===== src/rtl/event_collector_pkg.sv =====
// Shared types for the event collector: the arm/wait/offer handshake states.
package event_pkg;

  typedef enum logic [1:0] {
    ARM   = 2'd0,
    WAIT  = 2'd1,
    OFFER = 2'd2
  } state_t;

endpackage


===== src/rtl/event_collector_rr_pick.sv =====
// Round-robin picker: first set request at or after ptr, wrapping past the top.
module rr_pick #(
  parameter int N_EVENTS = 3,
  parameter int ID_W     = $clog2(N_EVENTS)
) (
  input  logic [N_EVENTS-1:0] req,
  input  logic [ID_W-1:0]     ptr,
  output logic                any,
  output logic [ID_W-1:0]     idx
);

  function automatic logic [ID_W-1:0] slot(input logic [ID_W-1:0] p, input int off);
    int s;
    s = int'(p) + off;
    if (s >= N_EVENTS) s = s - N_EVENTS;
    return ID_W'(s);
  endfunction

  always_comb begin
    any = 1'b0;
    idx = '0;
    for (int i = 0; i < N_EVENTS; i++) begin
      if (!any && req[slot(ptr, i)]) begin
        any = 1'b1;
        idx = slot(ptr, i);
      end
    end
  end

endmodule


===== src/rtl/event_collector.sv =====
// Latches event pulses into sticky pending bits and hands them to one consumer,
// one per ARM/WAIT/OFFER round, with round-robin source selection.
module event_collector
  import event_pkg::*;
#(
  parameter int N_EVENTS = 3,
  parameter int CNT_W    = 8,
  parameter int ID_W     = $clog2(N_EVENTS)
) (
  input  logic                clk,
  input  logic                rst,
  input  logic [N_EVENTS-1:0] ev_i,
  output logic                cont_o,
  output logic                evt_valid_o,
  input  logic                evt_ready_i,
  output logic [ID_W-1:0]     evt_id_o,
  output logic [N_EVENTS-1:0] pending_o,
  output logic [CNT_W-1:0]    drop_cnt_o
);

  localparam int PC_W  = ID_W + 1;
  localparam int SUM_W = CNT_W + PC_W;
  localparam logic [ID_W-1:0] LAST_ID = ID_W'(N_EVENTS - 1);

  function automatic logic [PC_W-1:0] popcount(input logic [N_EVENTS-1:0] v);
    logic [PC_W-1:0] c;
    c = '0;
    for (int k = 0; k < N_EVENTS; k++) c = c + PC_W'(v[k]);
    return c;
  endfunction

  function automatic logic [CNT_W-1:0] sat_add(input logic [CNT_W-1:0] a,
                                               input logic [PC_W-1:0]  b);
    logic [SUM_W-1:0] s;
    s = SUM_W'(a) + SUM_W'(b);
    if (s > SUM_W'({CNT_W{1'b1}})) return {CNT_W{1'b1}};
    return s[CNT_W-1:0];
  endfunction

  state_t              state;
  logic [N_EVENTS-1:0] pend;
  logic [ID_W-1:0]     rr_ptr;
  logic                hs;
  logic [N_EVENTS-1:0] clr;
  logic [N_EVENTS-1:0] drop_vec;
  logic                pick_any;
  logic [ID_W-1:0]     pick_idx;

  assign hs        = evt_valid_o & evt_ready_i;
  assign clr       = hs ? (N_EVENTS'(1) << evt_id_o) : '0;
  // A new pulse on a bit being cleared this cycle re-arms it and is not a drop.
  assign drop_vec  = ev_i & pend & ~clr;
  assign pending_o = pend;

  rr_pick #(
    .N_EVENTS (N_EVENTS),
    .ID_W     (ID_W)
  ) u_pick (
    .req (pend),
    .ptr (rr_ptr),
    .any (pick_any),
    .idx (pick_idx)
  );

  always_ff @(posedge clk) begin
    if (rst) begin
      state       <= ARM;
      pend        <= '0;
      rr_ptr      <= '0;
      evt_id_o    <= '0;
      drop_cnt_o  <= '0;
      evt_valid_o <= 1'b0;
      cont_o      <= 1'b0;
    end else begin
      pend <= (pend & ~clr) | ev_i;
      if (|drop_vec) drop_cnt_o <= sat_add(drop_cnt_o, popcount(drop_vec));

      case (state)
        // Coming out of reset ARM is entered with cont_o low; raise it for one cycle.
        ARM: begin
          if (cont_o) begin
            cont_o <= 1'b0;
            state  <= WAIT;
          end else begin
            cont_o <= 1'b1;
          end
        end
        WAIT: begin
          if (pick_any) begin
            evt_id_o    <= pick_idx;
            evt_valid_o <= 1'b1;
            state       <= OFFER;
          end
        end
        OFFER: begin
          if (evt_ready_i) begin
            evt_valid_o <= 1'b0;
            rr_ptr      <= (evt_id_o == LAST_ID) ? '0 : evt_id_o + ID_W'(1);
            cont_o      <= 1'b1;
            state       <= ARM;
          end
        end
        default: state <= ARM;
      endcase
    end
  end

endmodule


===== config.mk =====
export PLATFORM = ihp-sg13g2
export DESIGN_NAME = event_collector
export DESIGN_NICKNAME = d
export VERILOG_FILES = /design/src/rtl/event_collector_pkg.sv /design/src/rtl/event_collector_rr_pick.sv /design/src/rtl/event_collector.sv
export SDC_FILE = /design/constraint.sdc
export NUM_CORES = 1
export LEC_CHECK = 0
export ABC_CLOCK_PERIOD_IN_PS = 1650
export BUFFER_PORTS_ARGS = -buffer_cell sg13g2_buf_2
export CELL_PAD_IN_SITES_DETAIL_PLACEMENT = 1
export CELL_PAD_IN_SITES_GLOBAL_PLACEMENT = 1
export CORE_MARGIN = 35
export CORE_UTILIZATION = 30
export DETAILED_ROUTE_END_ITERATION = 8
export MAX_ROUTING_LAYER = Metal4
export PLACE_DENSITY = 0.66
export SLEW_MARGIN = 20
export SYNTH_ARGS = -nofsm -noshare
export SYNTH_HDL_FRONTEND = slang
export SYNTH_SLANG_ARGS = --single-unit

===== constraint.sdc =====
create_clock -name clk -period 1.65 [get_ports clk]
set_input_delay 0.33 -clock clk [delete_from_list [all_inputs] [get_ports clk]]
set_output_delay 0.33 -clock clk [all_outputs]
set_load 0.1 [all_outputs]

==> results.json, run 1 <==
{
  "arrival_ns": 1.49,
  "wl_per_cell_um": 24.0,
  "vias_per_cell": 5.64,
  "power_leakage_nw": 243,
  "slew_headroom_pct": 89.3,
  "crit_start": "evt_id_o[1]",
  "synth_top_area_cell": "dfrbpq_1",
  "worst_ir_drop_vdd_mv": 2.11,
  "tap_cells": 0,
  "cts_max_level": 2,
  "utilization_pct": 38.1,
  "final_area_um2": 2530,
  "grt_pass1_wl_mm": 7.07,
  "grt_start_max_net_pins": 9,
  "rows": 21,
  "crit_path_end_kind": "flip-flop",
  "cts-resized-gates": 0,
  "gr-total-overflow": 0,
  "numPlacedInstances": 185,
  "netlist_instances": 141,
  "timing.rr.start": "evt_id_o[1]",
  "final_common_cell": "a21oi_1",
  "fin_crit_ns": 1.43,
  "postCtsSetupBuffers": 0,
  "drcViolationCount": 0,
  "die_x_um": 154,
  "final_cell_mix": "a21oi_1, buf_2, dfrbpq_1, tiehi, nand2_1",
  "ys_types": 31,
  "num-nets-final": 198,
  "cts_root_buffer": "buf_4",
  "coreArea_um2": 6630,
  "antenna_found_initial": 0,
  "ys_ff_latch": 19,
  "nFillCells": 510,
  "crit_required_ns": 1.71,
  "synth_top_cell_area_share_pct": 44.1,
  "rsz0062_at_grt": "no",
  "vias": 1078,
  "clockBufferDepth": 2,
  "synth.avg_cell_area_um2": 15.0,
  "io_pins": 21,
  "post-route-period-util_pct": 86.7,
  "die_h_um": 154,
  "worst-path-buf-inv": 3,
  "finalMaxSlewViolations": 0,
  "hp-start": "ev_i[2]",
  "cts_num_sinks": 19,
  "crit_path_max_incr_delay_ns": 0.25,
  "numCtsBuffers": 5,
  "min_path_type": "in -> reg",
  "detail-route-antenna-nets": 0,
  "setup.worst_path.start_class": "flip-flop",
  "synth_warnings": 1,
  "path_cells": "nand3b_1, buf_1, and4_2, a221oi_1, buf_1, buf_1, or4_1, o21ai_1",
  "ys_seq_area_share_pct": 44.1,
  "insertion_delay_ns": 0.19,
  "num_antenna_cells": 0,
  "crit_family": "simple AND/OR/NAND/NOR gates",
  "hpwl_mm": 3.76,
  "cap_violations": 0,
  "firstDrtPassIters": 4,
  "routed_wl_mm": 4.59,
  "crit_top_cell": "buf_1",
  "initial_core_util_pct": 31.8,
  "synth_area_um2": 2110,
  "postCtsHoldBufs": 0,
  "path_max_fanout": 8,
  "worst_pin_slew_ns": 0.268,
  "drt-initial-drc-count": 40,
  "max_freq_mhz": 699,
  "synth_area_leaders": "dfrbpq_1, a21oi_1, o21ai_1, nand2_1, nor2_1",
  "drv_fanout": 0,
  "hold_violations": 0,
  "setup_viol": 0,
  "critPathKind": "reg -> reg",
  "cts_tree": "built",
  "grt_pass1_vias": 1149,
  "final_cells": 191,
  "cts.clk_slew.worst_paths_ns": 0.05,
  "drive_gt1_share_pct": 17.3,
  "port-buffer-count": 20,
  "place.gp.congestion": 0.568,
  "grt_usage_pct": 3.66,
  "dieArea_um2": 23700,
  "tns_ns": 0,
  "slowest_stage": "dfrbpq_1",
  "power.density_nw_per_um2": 430,
  "place_area_um2": 2450,
  "status": "finished, final reports clean",
  "area_growth_pct": 19.9,
  "worst_clock_skew_ns": 0.00670
}
==> synth_stat cells, drive strengths merged <==
cell / instances
nand3b: 4
a21oi: 23
nor4: 1
and4: 1
mux2: 2
inv: 10
tiehi: 1
buf: 3
or3: 2
a221oi: 2
xnor2: 2
o21ai: 12
or2: 1
nor3: 9
nand2: 14
nor2: 10
dfrbpq: 19
nor2b: 6
a21o: 2
nand2b: 5
nand3: 2
and2: 2
and3: 4
xor2: 1
nand4: 1
or4: 2
==> tightest hold or removal path, cell delays in order <==
cell,delay [ns]
buf_2,0.07
a21oi_1,0.04
nor2_1,0.03
==> sequential cells by signal, indices dropped and copies added, names as in the netlist <==
name and count:
drop_cnt_o 8, pending_o 3, state 2, cont_o 1, evt_id_o 2, evt_valid_o 1, rr_ptr 2
==> per-stage QoR <==
stage                     hold slack, ns  power (mW)  worst slack [ns]
after floorplan                    0.275       0.825            0.0216
after global placement             0.294       0.866             0.171
after detailed placement           0.318       0.873             0.100
after CTS                          0.304        1.10             0.215
after global routing               0.314        1.13             0.102
final                              0.309        1.09             0.220
==> kinds of logic (layout without fill, tap and decap cells) <==
group                     count (synthesis)  count (layout)  synth area share [%]
muxes                                     2               2                  1.72
xor gates and xnor gates                  3               3                  2.07
DFF                                      19              19                  44.1
buffers and inverters                    13              45                  4.30
other                                     1              19                 0.344
and+or+nand+nor                          64              64                  29.3
AOI/OAI and AO/OA                        39              39                  18.2
==> final cells by class <==
class                   count  area, um2  area share (%)
flip-flops and latches     19        931            36.8
tie cells                  19        138            5.46
repair buffers             29        247            9.76
clock inverters             1       5.44           0.215
clock buffers               5       72.6            2.87
inverters                  10       54.4            2.15
multi-input cells         108       1080            42.7
==> routing by layer <==
| metal | vias to the layer above | GRT usage [%] | wire length (um) | part of all wire (%) |
|---|---|---|---|---|
| Metal5 | - | - | 0 | 0 |
| Metal4 | 0 | 0 | 72 | 1.6 |
| Metal3 | 16 | 4.05 | 1860 | 40 |
| Metal2 | 471 | 6.82 | 2660 | 58 |
| Metal1 | 591 | - | - | - |
==> power by group <==
part	switching, mW	total [mW]	internal, mW
sequential	0.0224	0.676	0.654
clock	0.112	0.226	0.113
combinational	0.133	0.186	0.0527
total	0.268	1.09	0.820
==> path summary, 6_finish.rpt <==
kind / end / slack (ns) / depth (start not counted)
setup reg to reg: drop_cnt_o[5] / 0.22 / 8
hold / removal: pending_o[2] / 0.31 / 3
hold reg to reg: state[0] / 0.32 / 1
setup / recovery: drop_cnt_o[5] / 0.22 / 8
No activity file was read; power rests on OpenSTA's default activity.
==> run 2, diff against run 1 <==
Settings changed: PLACE_DENSITY 0.66 to not set, PLACE_DENSITY_LB_ADDON set to 0.1.
==> run 2 against run 1 <==
Sequential power hardly changed. Non-clock buffer count is 1 lower. Core utilization is 0.11 points lower. Maximum frequency is 1.5% lower. Clock power is 2% lower. Hold slack worse by 0.00069 ns. Combinational power hardly changed. Count of clock-buffer cells in the layout stayed put. Global-route usage is 0.12 points higher. Via count is 0.74% lower. Cell area is 0.29% lower. Critical endpoint is now drop_cnt_o[2]. Largest power group unchanged. Highest routed layer unchanged.
==> results.json, run 2 (synthesis gave the netlist of run 1 again) <==
{
  "postCtsSetupBuffers": 0,
  "power.density_nw_per_um2": 430,
  "cap_violations": 0,
  "holdPathStages": 3,
  "cts_tree": "built",
  "grt_usage_pct": 3.78,
  "largest_reg_flops": 8,
  "drcViolationCount": 0,
  "top_register": "drop_cnt_o",
  "drt-initial-drc-count": 53,
  "crit_start": "evt_id_o[1]",
  "path_max_fanout": 8,
  "grt_start_max_net_pins": 9,
  "power_leakage_nw": 246,
  "dieArea_um2": 23700,
  "worst_ir_drop_vdd_mv": 2.06,
  "status": "finished, final reports clean",
  "vias_per_cell": 5.63,
  "nFillCells": 498,
  "min_to": "pending_o[2]",
  "area_growth_pct": 19.5,
  "post-route-period-util_pct": 88.0,
  "tns_ns": 0,
  "max_freq_mhz": 689,
  "cts.clk_slew.worst_paths_ns": 0.04,
  "hpwl_mm": 3.76,
  "place_area_um2": 2440,
  "min_path_type": "in -> reg",
  "clockBufferDepth": 2,
  "rsz0062_at_grt": "no",
  "port-buffer-count": 20,
  "io_pins": 21,
  "final_cells": 190,
  "die_x_um": 154,
  "vias": 1070,
  "numPlacedInstances": 184,
  "antenna_found_initial": 0,
  "wl_per_cell_um": 24.5,
  "arrival_ns": 1.53,
  "worst_clock_skew_ns": 0.00414,
  "setup_viol": 0,
  "die_h_um": 154,
  "finalMaxSlewViolations": 0,
  "postCtsHoldBufs": 0,
  "coreArea_um2": 6630,
  "rows": 21,
  "initial_core_util_pct": 31.8,
  "fin_ws_ns": 0.198,
  "tap_cells": 0,
  "num_antenna_cells": 0,
  "firstDrtPassIters": 4,
  "rrSetupSlack_ns": 0.20,
  "grt_pass1_vias": 1174,
  "reg2reg_to": "drop_cnt_o[2]",
  "final_area_um2": 2520,
  "hold_violations": 0,
  "num-nets-final": 197,
  "numCtsBuffers": 5,
  "cts_root_buffer": "buf_4",
  "crit_path_end_kind": "flip-flop",
  "critPathKind": "reg -> reg",
  "detail-route-antenna-nets": 0,
  "place_ws_ns": 0.0714,
  "cts_num_sinks": 19,
  "grt_pass1_wl_mm": 7.35,
  "routed_wl_mm": 4.65,
  "cts-resized-gates": 0,
  "place.gp.congestion": 0.584,
  "cts_max_level": 2,
  "final_common_cell": "a21oi_1",
  "worst_pin_slew_ns": 0.255,
  "setup.worst_path.start_class": "flip-flop",
  "timing.rr.start": "evt_id_o[1]",
  "fin_crit_ns": 1.45,
  "drive_gt1_share_pct": 17.4,
  "gr-total-overflow": 0,
  "crit_required_ns": 1.73,
  "hp-start": "ev_i[2]",
  "final_cell_mix": "a21oi_1, buf_2, dfrbpq_1, tiehi, nand2_1",
  "drv_fanout": 0,
  "slew_headroom_pct": 89.8,
  "rr_worst_depth": 8,
  "insertion_delay_ns": 0.19
}
==> run 2: through the flow <==
stage          util (%)  hold WS [ns]  power [mW]
2_1_floorplan         -         0.275       0.825
3_3_place_gp       36.8         0.298       0.867
3_5_place_dp       36.8         0.308       0.872
4_1_cts            38.0         0.304        1.10
5_1_grt            38.0         0.304        1.13
6_report           38.0         0.308        1.08
==> run 2: power breakdown <==
| group | total [mW] | internal (mW) | switching, mW |
|---|---|---|---|
| Combinational | 0.186 | 0.0524 | 0.133 |
| Clock | 0.221 | 0.113 | 0.107 |
| Sequential | 0.676 | 0.654 | 0.0226 |
| Total | 1.08 | 0.819 | 0.263 |
==> run 2: how the worst max path moves through the flow <==
stage,to,slack (ns),cells past startpoint
after detailed placement,drop_cnt_o[2],0.07,9
after global routing,drop_cnt_o[2],0.08,8
after CTS,drop_cnt_o[2],0.19,8
after global placement,drop_cnt_o[2],0.15,9
final,drop_cnt_o[2],0.20,8
after floorplan,drop_cnt_o[2],0.02,7
==> run 2: layout make-up <==
type | count | area [um2] | share of cell area, %
Sequential cell | 19 | 931 | 36.9
Inverter | 10 | 54.4 | 2.16
Multi-Input combinational cell | 108 | 1080 | 42.8
Tie cell | 19 | 138 | 5.47
Timing Repair Buffer | 28 | 240 | 9.50
Clock inverter | 1 | 5.44 | 0.216
Clock buffer | 5 | 72.6 | 2.88
==> run 2: critical path: stages, from the launching register on <==
cell and delay [ns]:
dfrbpq_1 0.24, nand3b_1 0.17, nand3b_1 0.18, a21o_1 0.14, a221oi_1 0.13, buf_1 0.20, buf_1 0.13, o21ai_1 0.07
and3_1 0.09
==> run 2: routing by layer <==
| layer | share of wire [%] | vias up | global-route usage (%) | wire (um) |
|---|---|---|---|---|
| Metal1 | - | 586 | - | - |
| Metal2 | 57 | 476 | 7.01 | 2670 |
| Metal3 | 42 | 8 | 4.23 | 1960 |
| Metal4 | 0.52 | 0 | 0 | 24 |
| Metal5 | 0 | - | - | 0 |
==> run 3, diff against run 2 <==
Settings changed: CELL_PAD_IN_SITES_DETAIL_PLACEMENT 1 to not set, CELL_PAD_IN_SITES_GLOBAL_PLACEMENT 1 to not set, HOLD_SLACK_MARGIN set to 0.02, PLACE_DENSITY_LB_ADDON 0.1 to not set.
==> run 3 against run 2 <==
Sequential power hardly changed. Routed wire length is 11% lower. Via count is 3.6% lower. Count of clock-buffer cells in the layout stayed put. Maximum frequency is 3.6% higher. Register-to-register slack better by 0.05 ns. Core utilization is 0.11 points lower. Global-route usage is 0.43 points lower. First-iteration DRC count is 5.7% lower. Largest power group unchanged. Highest routed layer unchanged.
==> results.json, run 3 (synthesis gave the netlist of run 1 again) <==
{
  "status": "finished, final reports clean",
  "die_h_um": 154,
  "port-buffer-count": 20,
  "reg2reg_to": "drop_cnt_o[4]",
  "crit_path_end_kind": "flip-flop",
  "hold_violations": 0,
  "dieArea_um2": 23700,
  "drcViolationCount": 0,
  "detail-route-antenna-nets": 0,
  "wl_metal3_mm": 1.68,
  "setup_viol": 0,
  "hp-start": "ev_i[2]",
  "path_cells": "nand3b_1, buf_1, and4_2, a221oi_1, buf_1, nor3_2, mux2_1",
  "tns_ns": 0,
  "highest_layer": "Metal4",
  "finalMaxSlewViolations": 0,
  "cts_num_sinks": 19,
  "slowest_stage": "dfrbpq_1",
  "cts.clk_slew.worst_paths_ns": 0.04,
  "firstDrtPassIters": 2,
  "cap_violations": 0,
  "timing.rr.start": "evt_id_o[1]",
  "worst_pin_slew_ns": 0.258,
  "rr_worst_depth": 7,
  "drive_gt1_share_pct": 17.5,
  "cts_root_buffer": "buf_4",
  "postCtsHoldBufs": 0,
  "critPathKind": "reg -> reg",
  "grt_pass1_wl_mm": 6.47,
  "clockBufferDepth": 2,
  "postCtsSetupBuffers": 0,
  "worst_ir_drop_vdd_mv": 3.14,
  "min_to": "pending_o[2]",
  "crit_top_cell": "buf_1",
  "power.density_nw_per_um2": 430,
  "wl_per_cell_um": 21.9,
  "drv_fanout": 0,
  "setup.worst_path.start_class": "flip-flop",
  "crit_required_ns": 1.73,
  "cts-resized-gates": 0,
  "num-nets-final": 196,
  "antenna_found_initial": 0,
  "post-route-period-util_pct": 84.9,
  "wl_metal4_um": 9,
  "rows": 21,
  "gr-total-overflow": 0,
  "grt_usage_pct": 3.35,
  "vias_per_cell": 5.46,
  "initial_core_util_pct": 31.8,
  "final_common_cell": "a21oi_1",
  "crit_path_max_incr_delay_ns": 0.25,
  "slew_headroom_pct": 89.7,
  "vias": 1031,
  "cts_max_level": 2,
  "die_x_um": 154,
  "num_antenna_cells": 0,
  "top_register": "drop_cnt_o",
  "wl_metal2_mm": 2.45,
  "tap_cells": 0,
  "area_growth_pct": 19.2,
  "power_mw": 1.08,
  "max_freq_mhz": 713,
  "routed_wl_mm": 4.15,
  "rrSetupSlack_ns": 0.25,
  "final_cell_mix": "a21oi_1, buf_2, dfrbpq_1, tiehi, nand2_1",
  "place.gp.congestion": 0.591,
  "numCtsBuffers": 5,
  "io_pins": 21,
  "grt_start_max_net_pins": 9,
  "fin_crit_ns": 1.40,
  "coreArea_um2": 6630,
  "path_max_fanout": 8,
  "hpwl_mm": 3.20,
  "grt_pass1_vias": 1071,
  "drt-initial-drc-count": 50,
  "largest_reg_flops": 8,
  "power_leakage_nw": 262,
  "insertion_delay_ns": 0.19,
  "holdPathStages": 3,
  "nFillCells": 446,
  "rsz0062_at_grt": "no",
  "cts_tree": "built",
  "min_path_type": "in -> reg",
  "worst_clock_skew_ns": 0.00378,
  "arrival_ns": 1.48
}
## run 3: changes by cell type in the layout (fill, tap and decap cells not counted)
cell	before	now
buf_1	8	7
## run 3: area by class of cell
| cell class | instances | area [um2] | share of cell area [%] |
|---|---|---|---|
| clock inverter | 1 | 5.44 | 0.217 |
| multi-input combinational | 108 | 1080 | 43.0 |
| clock buffer | 5 | 72.6 | 2.89 |
| inverter | 10 | 54.4 | 2.17 |
| sequential | 19 | 931 | 37.0 |
| tie | 19 | 138 | 5.49 |
| timing repair buffer | 27 | 232 | 9.24 |
## run 3: worst max-delay path by stage
stage	endpoint	slack [ns]	from
after floorplan	drop_cnt_o[2]	0.02	evt_id_o[1]
after global placement	drop_cnt_o[6]	0.19	evt_ready_i
after detailed placement	drop_cnt_o[4]	0.15	evt_ready_i
after CTS	drop_cnt_o[6]	0.26	evt_id_o[1]
after global routing	drop_cnt_o[5]	0.14	evt_id_o[1]
final	drop_cnt_o[4]	0.25	evt_id_o[1]
## run 3: critical path, delay by kind of cell (launching register included)
kind	cells	cell delay, ns
compound gates	1	0.11
buf+inv	2	0.30
flops	1	0.25
mux	1	0.17
simple gates	3	0.46
## run 3: per-stage QoR
stage          setup WS, ns  hold slack, ns  area, um2  instances  utilization (%)
2_1_floorplan        0.0216           0.275       2240        159                -
3_3_place_gp          0.192           0.298       2430        183             36.7
3_5_place_dp          0.149           0.304       2430        183             36.7
4_1_cts               0.259           0.305       2510        189             37.9
5_1_grt               0.144           0.330       2510        189             37.9
6_report              0.248           0.309       2510        189             37.9
## run 3: routing by layer
metal,global-route usage [%],vias up
Metal1,-,584
Metal2,6.38,441
Metal3,3.61,6
Metal4,0,0
Metal5,-,-
## run 3: where the power goes
part           switching, mW  internal, mW  total [mW]
combinational          0.130        0.0515       0.182
sequential            0.0226         0.654       0.677
clock                  0.109         0.113       0.222
